File: config.mk
export PLATFORM = asap7
export DESIGN_NAME = reflet_bus_arbiter_flat
export DESIGN_NICKNAME = d
export VERILOG_FILES = /design/src/rtl/reflet_bus_arbiter_if.sv /design/src/rtl/reflet_bus_arbiter.sv /design/src/flat_wrapper.sv
export SDC_FILE = /design/constraint.sdc
export NUM_CORES = 1
export LEC_CHECK = 0
export BUFFER_PORTS_ARGS = -buffer_cell BUFx2_ASAP7_75t_R
export CORE_MARGIN = 1.5
export CORE_UTILIZATION = 51
export CORNER = TC
export DETAILED_ROUTE_END_ITERATION = 10
export PLACE_DENSITY = 0.82
export SLEW_MARGIN = 15
export SYNTH_ARGS = -nofsm -noshare
export SYNTH_HDL_FRONTEND = slang
export SYNTH_SLANG_ARGS = --single-unit
File: constraint.sdc
# times in ps, capacitances in fF
create_clock -name clk -period 370 [get_ports clk]
set_input_delay 18.5 -clock clk [delete_from_list [all_inputs] [get_ports clk]]
set_output_delay 18.5 -clock clk [all_outputs]
set_load 3 [all_outputs]
File: src/rtl/reflet_bus_arbiter_if.sv
// reflet_bus_arbiter_if: request/ack ports of two Reflet bus masters plus the shared bus they are arbitrated onto
//   slave  : arbiter view (takes mN_req/addr/data_out/write_en and data_in, drives acks, read data, bus, grant, busy)
//   master : environment view (masters and memory), the mirror of slave
interface reflet_bus_arbiter_if #(parameter int wordsize = 16);
  logic m0_req, m0_write_en, m0_ack;
  logic [wordsize-1:0] m0_addr, m0_data_out, m0_data_in;
  logic m1_req, m1_write_en, m1_ack;
  logic [wordsize-1:0] m1_addr, m1_data_out, m1_data_in;
  logic [wordsize-1:0] addr, data_out, data_in;
  logic write_en, busy;
  logic [1:0] grant;
  modport slave (
    input m0_req, m0_addr, m0_data_out, m0_write_en, m1_req, m1_addr, m1_data_out, m1_write_en, data_in,
    output m0_ack, m0_data_in, m1_ack, m1_data_in, addr, data_out, write_en, grant, busy
  );
  modport master (
    output m0_req, m0_addr, m0_data_out, m0_write_en, m1_req, m1_addr, m1_data_out, m1_write_en, data_in,
    input m0_ack, m0_data_in, m1_ack, m1_data_in, addr, data_out, write_en, grant, busy
  );
endinterface

File: src/rtl/reflet_bus_arbiter.sv
// reflet_bus_arbiter: round-robin sharing of one Reflet bus between two masters with fixed memory latency
//   clk, reset : rising-edge clock, synchronous active-high reset
//   bus        : slave modport of reflet_bus_arbiter_if (master requests/acks, shared bus, grant, busy)
module reflet_bus_arbiter #(
  parameter int wordsize = 16,
  parameter int mem_latency = 2
) (
  input logic clk,
  input logic reset,
  reflet_bus_arbiter_if.slave bus
);
  typedef enum logic {IDLE, ACCESS} state_t;
  localparam logic [3:0] CNT_LAST = 4'(mem_latency - 1);
  state_t state_q;
  logic [3:0] cnt_q;
  logic own_q, last_q;
  logic [wordsize-1:0] addr_q, data_out_q, m0_data_in_q, m1_data_in_q;
  logic write_en_q, busy_q, m0_ack_q, m1_ack_q;
  logic [1:0] grant_q;
  logic done, c0, c1, win_d;
  // The completing master still holds req on its last edge, so it is kept out of that arbitration.
  always_comb begin
    done = state_q == ACCESS && cnt_q == CNT_LAST;
    c0 = bus.m0_req && !(done && !own_q);
    c1 = bus.m1_req && !(done && own_q);
    win_d = c1 && (!c0 || !last_q);
  end
  always_ff @(posedge clk) begin
    if (reset) begin
      state_q <= IDLE;
      cnt_q <= '0;
      own_q <= 1'b0;
      last_q <= 1'b1;
      addr_q <= '0;
      data_out_q <= '0;
      write_en_q <= 1'b0;
      grant_q <= '0;
      busy_q <= 1'b0;
      m0_ack_q <= 1'b0;
      m1_ack_q <= 1'b0;
      m0_data_in_q <= '0;
      m1_data_in_q <= '0;
    end else begin
      m0_ack_q <= done && !own_q;
      m1_ack_q <= done && own_q;
      if (done && !own_q) m0_data_in_q <= bus.data_in;
      if (done && own_q) m1_data_in_q <= bus.data_in;
      if (state_q == ACCESS && !done) begin
        cnt_q <= cnt_q + 4'd1;
      end else if (c0 || c1) begin
        state_q <= ACCESS;
        cnt_q <= '0;
        own_q <= win_d;
        last_q <= win_d;
        grant_q <= win_d ? 2'b10 : 2'b01;
        busy_q <= 1'b1;
        addr_q <= win_d ? bus.m1_addr : bus.m0_addr;
        data_out_q <= win_d ? bus.m1_data_out : bus.m0_data_out;
        write_en_q <= win_d ? bus.m1_write_en : bus.m0_write_en;
      end else begin
        state_q <= IDLE;
        grant_q <= '0;
        busy_q <= 1'b0;
        addr_q <= '0;
        data_out_q <= '0;
        write_en_q <= 1'b0;
      end
    end
  end
  assign bus.addr = addr_q;
  assign bus.data_out = data_out_q;
  assign bus.write_en = write_en_q;
  assign bus.grant = grant_q;
  assign bus.busy = busy_q;
  assign bus.m0_ack = m0_ack_q;
  assign bus.m1_ack = m1_ack_q;
  assign bus.m0_data_in = m0_data_in_q;
  assign bus.m1_data_in = m1_data_in_q;
endmodule
File: src/flat_wrapper.sv
// flat-port wrapper written by rule: the top's interface ports become plain ports
module reflet_bus_arbiter_flat 
#(
  parameter int wordsize = 16,
  parameter int mem_latency = 2
)
  (clk, reset, bus_m0_req, bus_m0_addr, bus_m0_data_out, bus_m0_write_en, bus_m1_req, bus_m1_addr, bus_m1_data_out, bus_m1_write_en, bus_data_in, bus_m0_ack, bus_m0_data_in, bus_m1_ack, bus_m1_data_in, bus_addr, bus_data_out, bus_write_en, bus_grant, bus_busy);
  reflet_bus_arbiter_if #(.wordsize(wordsize)) bus_i ();
  input logic clk;
  input logic reset;
  input wire logic [$bits(bus_i.m0_req)-1:0] bus_m0_req;
  input wire logic [$bits(bus_i.m0_addr)-1:0] bus_m0_addr;
  input wire logic [$bits(bus_i.m0_data_out)-1:0] bus_m0_data_out;
  input wire logic [$bits(bus_i.m0_write_en)-1:0] bus_m0_write_en;
  input wire logic [$bits(bus_i.m1_req)-1:0] bus_m1_req;
  input wire logic [$bits(bus_i.m1_addr)-1:0] bus_m1_addr;
  input wire logic [$bits(bus_i.m1_data_out)-1:0] bus_m1_data_out;
  input wire logic [$bits(bus_i.m1_write_en)-1:0] bus_m1_write_en;
  input wire logic [$bits(bus_i.data_in)-1:0] bus_data_in;
  output wire logic [$bits(bus_i.m0_ack)-1:0] bus_m0_ack;
  output wire logic [$bits(bus_i.m0_data_in)-1:0] bus_m0_data_in;
  output wire logic [$bits(bus_i.m1_ack)-1:0] bus_m1_ack;
  output wire logic [$bits(bus_i.m1_data_in)-1:0] bus_m1_data_in;
  output wire logic [$bits(bus_i.addr)-1:0] bus_addr;
  output wire logic [$bits(bus_i.data_out)-1:0] bus_data_out;
  output wire logic [$bits(bus_i.write_en)-1:0] bus_write_en;
  output wire logic [$bits(bus_i.grant)-1:0] bus_grant;
  output wire logic [$bits(bus_i.busy)-1:0] bus_busy;
  assign bus_i.m0_req = bus_m0_req;
  assign bus_i.m0_addr = bus_m0_addr;
  assign bus_i.m0_data_out = bus_m0_data_out;
  assign bus_i.m0_write_en = bus_m0_write_en;
  assign bus_i.m1_req = bus_m1_req;
  assign bus_i.m1_addr = bus_m1_addr;
  assign bus_i.m1_data_out = bus_m1_data_out;
  assign bus_i.m1_write_en = bus_m1_write_en;
  assign bus_i.data_in = bus_data_in;
  assign bus_m0_ack = bus_i.m0_ack;
  assign bus_m0_data_in = bus_i.m0_data_in;
  assign bus_m1_ack = bus_i.m1_ack;
  assign bus_m1_data_in = bus_i.m1_data_in;
  assign bus_addr = bus_i.addr;
  assign bus_data_out = bus_i.data_out;
  assign bus_write_en = bus_i.write_en;
  assign bus_grant = bus_i.grant;
  assign bus_busy = bus_i.busy;
  reflet_bus_arbiter #(.wordsize(wordsize), .mem_latency(mem_latency)) u_core (.clk(clk), .reset(reset), .bus(bus_i));
endmodule
* Yosys cells after proc, flatten, opt, wreduce, memory -nomap -nowiden
Index checks and enable logic that the tools add are counted.
** Operators by class
- $add $sub $neg :: 1
- Equality and inequality tests :: 1
- Multiplexer cells :: 11
- Bitwise operators :: 1
- Reduce and logical (&&, ||, !) cells :: 17
** Operators with widths (number)
- $mux 16 :: 4
- $mux 4 :: 2
- $logic_and 1x1->1 :: 7
- $logic_not 1->1 :: 6
- $add 4x1->4 const B :: 1
- $eq 4x1->1 const B :: 1
- $mux 2 :: 2
- $mux 1 :: 3
- $logic_or 1x1->1 :: 2
- $reduce_and 2->1 :: 1
- $reduce_bool 2->1 :: 1
- $not 1->1 :: 1
** Word-level totals
- Bits in registers :: 76
- Bits of input ports :: 86
- Output and inout port bits :: 70
- Logic and storage cells :: 43

* Logic depth before layout (Yosys ltp)
- Word-level depth :: 10
- Mapped depth :: 8
- Depth with buffers taken out :: 5

* Least setup slack after synthesis
Ideal clock, no wire load.
- Path kind :: register -> register
- Start :: register u_core.cnt_q[2]
- End :: register u_core.data_out_q[6], in the netlist u_core.bus.data_out[6]
- Setup time :: 20.1 ps
- Data arrival time :: 266.6 ps
- Required time :: 349.9 ps
- Slack :: 83.3 ps
- Stages on the path, launching flop included :: 8
- Path buffers :: 2
- Clock period less this slack :: 286.7 ps
- Path through :: DFFHQNx1 > NAND2x2 > OR4x1 > AO22x1 > BUFx3 > BUFx2 > OAI21x1 > OA211x2
** On the way
- Word-level cells in the longest chain between the ends :: 10
- Elaborated cells between the ends (all ways) :: 16
- Those cells by class :: 1 x eq/ne; 2 x mux; 13 x reduce/logical
** Ends and longest elaborated chain
- start: declaration :: RTL line reflet_bus_arbiter.sv:15 : logic [3:0] cnt_q;
- start signal: assignment :: RTL line reflet_bus_arbiter.sv:49 : cnt_q <= cnt_q + 4'd1;
- $eq 4x1->1 (*) :: RTL line reflet_bus_arbiter.sv:23 : done = state_q == ACCESS && cnt_q == CNT_LAST;
- $logic_and 1x1->1 (*) :: RTL line reflet_bus_arbiter.sv:23
- $logic_and 1x1->1 :: RTL line reflet_bus_arbiter.sv:24 : c0 = bus.m0_req && !(done && !own_q);
- $logic_not 1->1 :: RTL line reflet_bus_arbiter.sv:24
- $logic_and 1x1->1 :: RTL line reflet_bus_arbiter.sv:24
- $logic_not 1->1 :: RTL line reflet_bus_arbiter.sv:26 : win_d = c1 && (!c0 || !last_q);
- $logic_or 1x1->1 :: RTL line reflet_bus_arbiter.sv:26
- $logic_and 1x1->1 :: RTL line reflet_bus_arbiter.sv:26
- $mux 16 :: RTL line reflet_bus_arbiter.sv:58 : data_out_q <= win_d ? bus.m1_data_out : bus.m0_data_out;
- $mux 16 :: RTL line reflet_bus_arbiter.sv:50 : end else if (c0 || c1) begin
- end signal: assignment :: RTL line reflet_bus_arbiter.sv:58
- end: declaration :: RTL line reflet_bus_arbiter.sv:17 : logic [wordsize-1:0] addr_q, data_out_q, m0_data_in_q, m1_data_in_q;
Mark *: on every way between the ends. The rest lies on a longest branch, timed or not.
A chain may end at the register's enable or synchronous reset.

* Final worst setup path
- Start :: register u_core.cnt_q[2]
- End :: register u_core.addr_q[11], in the netlist u_core.bus.addr[11]
** On the way
- Word-level cells in the longest chain between the ends :: 10
- Elaborated cells between the ends (all ways) :: 16
- Those cells by class :: 1 x eq/ne; 2 x mux; 13 x reduce/logical
** Ends and longest elaborated chain
- $eq 4x1->1 (*) :: RTL line reflet_bus_arbiter.sv:23
- $logic_and 1x1->1 (*) :: RTL line reflet_bus_arbiter.sv:23
- $logic_and 1x1->1 :: RTL line reflet_bus_arbiter.sv:24
- $logic_not 1->1 :: RTL line reflet_bus_arbiter.sv:24
- $logic_and 1x1->1 :: RTL line reflet_bus_arbiter.sv:24
- $logic_not 1->1 :: RTL line reflet_bus_arbiter.sv:26
- $logic_or 1x1->1 :: RTL line reflet_bus_arbiter.sv:26
- $logic_and 1x1->1 :: RTL line reflet_bus_arbiter.sv:26
- $mux 16 :: RTL line reflet_bus_arbiter.sv:57 : addr_q <= win_d ? bus.m1_addr : bus.m0_addr;
- $mux 16 :: RTL line reflet_bus_arbiter.sv:50
- end signal: assignment :: RTL line reflet_bus_arbiter.sv:57
- end: declaration :: RTL line reflet_bus_arbiter.sv:17
Marks and branches as above.

==> flow_summary_export.csv <==
group,metric,value,unit
pwr,seq_power_share,0.481,
worst_setup_path,cp.arrival,411,ps
drt,drt_pass1_iterations,4,
sta,slew_headroom,0.510,
worst_setup_path,r2r_cells,8,
pwr,power_frac_clock,0.261,
sta,fin_setup_tns,0,ps
synthesis,syn_inst,422,
synthesis,synthXorXnorAreaFrac,0.00585,
sta,timing.fmax,2.88,GHz
clock_tree,clkSinkCount,76,
synthesis,syn_area_per_cell,0.130,um^2
clock_tree,htreeDepth,3,
drt,antenna_left,0,
sta,fin_skew,6.50,ps
synthesis,ys_seq_area_frac,0.404,
pwr,power_frac_comb,0.258,
drt,num_vias,4882,
finish,fillCellCount,548,
synthesis,yosys.area_share.simple,0.153,
global_routing,gr-usage-all-layers,0.0998,
sta,finalCritPeriodShare,0.940,
sta,setup_viol,0,
finish,final_common_cell,"BUFx2",
pwr,p_sw,0.000164,W
worst_setup_path,cp_max_fo,20,
sta,tightest_slew,157,ps
synthesis,syn_area,54.8,um^2
hold_path,hold_class,"input pin to flip-flop",
finish,final_area,74.5,um^2
sta,rsz0062_at_grt,"no",
drt,wire_per_inst,2.02,um
floorplanning,die-area,179,um^2
pwr,p_sw_frac,0.295,
drt,wl_m3,688,um
drt,drtIter0Drc,79,
worst_setup_path,r2r_end,"u_core.bus.addr[11]$_SDFFE_PP0N_",
drt,wirelength_m2,509,um
synthesis,yosys.area_share.adder,0,
synthesis,syn_nets,508,
pwr,intPower,0.000392,W
global_routing,grt_pass1_wl,2300,um
global_routing,grt_max_degree,45,
clock_tree,numCtsBuffers,9,
synthesis,synth_seq_cells,76,
drt,wl_m4,157,um
finish,final_cell_mix,"254 x BUFx2, 76 x DFFHQNx1, 75 x INVx1",
floorplanning,die_height,13.4,um
clock_tree,cts_resized,0,
worst_setup_path,rr_startpoint,"u_core.cnt_q[2]$_SDFFE_PP0P_",
global_routing,grt_remaining_overflow,0,
synthesis,synth-compound-area-share,0.327,
worst_setup_path,ff2ff_setup_slack,22,ps
clock_tree,cts_tree,"done",
placed_design,io_buffer_count,155,
job,maxCapViolCount,0,
clock_tree,cts_buffer_depth,2,
synthesis,synthArstFlopShare,0,
floorplanning,rows,37,
drt,drc,0,
drt,wl,1480,um
synthesis,synth_ff_type,"DFFHQNx1",
clock_tree,root_buffer,"BUFx2",
pwr,ir_drop,2.91,mV
floorplanning,core-area,103,um^2
placed_design,gp_congestion,0.553,
sta,hold_violations,0,
placed_design,place_area,66.6,um^2
worst_setup_path,worstSetupPathType,"flip-flop to flip-flop",
floorplanning,start_util,0.532,
synthesis,synth_comb_area_leader,"compound AO/OA/AOI/OAI gates",
pwr,leakagePower,70.2,nW
clock_tree,cts.clk_slew.worst_paths,38,ps
finish,drive_gt1_frac,0.630,
worst_setup_path,cp.required,433,ps
floorplanning,die-width,13.4,um
outcome,status,"finished, final reports clean",
finish,nNetsFinal,740,
worst_setup_path,cp-end-kind,"flip-flop",
finish,area_growth,35.9,%
floorplanning,io_pins,156,
sta,drv_slew,0,
synthesis,synth_cell_type_count,31,
global_routing,first_global_vias,4580,
placed_design,hpwl,1040,um
drt,avgViaCountPerCell,6.66,
clock_tree,clk_latency,66,ps
worst_setup_path,critPathLaunch,"u_core.cnt_q[2]$_SDFFE_PP0P_",
pwr,p_per_area,7470,nW/um^2
finish,diodes,0,
worst_setup_path,startpoint_type,"flip-flop",
sta,fin_crit,348,ps
synthesis,yosysWarnings,1,
worst_setup_path,critPathCapture,"u_core.bus.addr[11]$_SDFFE_PP0N_",
flip-flops by register name, summed over array words and instances, names as in the netlist:
signal	flops
u_core.bus.data_out	16
u_core.bus.m0_ack	1
u_core.bus.m1_ack	1
u_core.own_q	1
u_core.bus.addr	16
u_core.bus.m1_data_in	16
u_core.bus.busy	1
u_core.bus.grant	2
u_core.last_q	1
u_core.bus.write_en	1
u_core.cnt_q	4
u_core.bus.m0_data_in	16
power groups by stage:
stage | clock network (W) | logic [W] | registers, W
after floorplan | 0 | 0.0000918 | 0.000277
after global placement | 0 | 0.000124 | 0.000278
after detailed placement | 0 | 0.000125 | 0.000279
after CTS | 0.000146 | 0.000141 | 0.000268
after global routing | 0.000154 | 0.000150 | 0.000268
final | 0.000145 | 0.000143 | 0.000268
repair_timing:
item,4_1_cts,5_1_grt
endpoints found under the hold margin,45,23
hold buffers,75,13
setup buffers,0,0
worst max-delay path: stages, from the launching register on:
cell and delay, ps:
DFFHQNx1 83, AND2x4 29, AND5x2 53, BUFx3 34, AOI211x1 17, BUFx3 39, AO22x1 34, OA211x2 31
BUFx2 21
final cells by class:
cell class | count | area [um^2] | area share
multi-input combinational | 238 | 26.6 | 0.357
sequential | 76 | 22.2 | 0.298
timing repair buffer | 253 | 18.7 | 0.251
inverter | 76 | 3.34 | 0.0448
tap | 74 | 2.16 | 0.0290
clock buffer | 14 | 1.33 | 0.0178
clock inverter | 2 | 0.175 | 0.00235
Yosys cell counts (2+ instances only):
cell | instances | area share
DFFHQNx1 | 76 | 0.40
AO22x1 | 34 | 0.081
AOI21x1 | 4 | 0.0085
OAI21x1 | 34 | 0.072
AND2x4 | 4 | 0.011
INVx1 | 75 | 0.060
OA211x2 | 65 | 0.14
NOR2x1 | 3 | 0.0048
BUFx2 | 23 | 0.031
OR5x1 | 2 | 0.0043
AO221x1 | 2 | 0.0053
NAND2x1 | 7 | 0.011
BUFx3 | 5 | 0.0080
BUFx6f | 4 | 0.011
AND2x2 | 35 | 0.056
OR2x2 | 32 | 0.051
AO21x1 | 3 | 0.0048
routing by layer:
metal | part of all wire | GRT usage | vias up
M5 | 0.083 | 0.0492 | 0
M3 | 0.47 | 0.191 | 365
M4 | 0.11 | 0.0382 | 112
M6 | 0 | 0 | 0
M2 | 0.34 | 0.212 | 2511
M7 | 0 | 0 | -
M1 | - | - | 1894
through the flow:
stage / std cells / total power (W) / worst slack [ps] / hold WS [ps] / utilization
final: 733 / 0.000556 / 22.3 / 9.30 / 0.723
after global routing: 733 / 0.000573 / 11.8 / 3.19 / 0.723
after CTS: 720 / 0.000554 / 23.5 / 0.0512 / 0.714
after detailed placement: 629 / 0.000404 / 49.7 / 48.2 / 0.646
after global placement: 629 / 0.000402 / 51.8 / 48.0 / 0.646
after floorplan: 422 / 0.000369 / 83.3 / 37.9 / -
cell families after synthesis:
family	Yosys count
AO/OA/AOI/OAI	147
XOR/XNOR	2
buffers and inverters	108
flip-flops	76
AND/OR/NAND/NOR	89
how the worst min path moves through the flow:
| stage | from | to | cells after the start |
|---|---|---|---|
| floorplan | bus_data_in[13] | u_core.bus.m1_data_in[13]$_SDFFE_PP0P_ | 1 |
| global placement | reset | u_core.cnt_q[1]$_SDFFE_PP0P_ | 2 |
| detailed placement | reset | u_core.cnt_q[1]$_SDFFE_PP0P_ | 2 |
| CTS | bus_data_in[8] | u_core.bus.m0_data_in[8]$_SDFFE_PP0P_ | 3 |
| global route | reset | u_core.last_q$_SDFFE_PP1P_ | 4 |
| finish | reset | u_core.last_q$_SDFFE_PP1P_ | 4 |
Power figures use the tool's default switching activity.
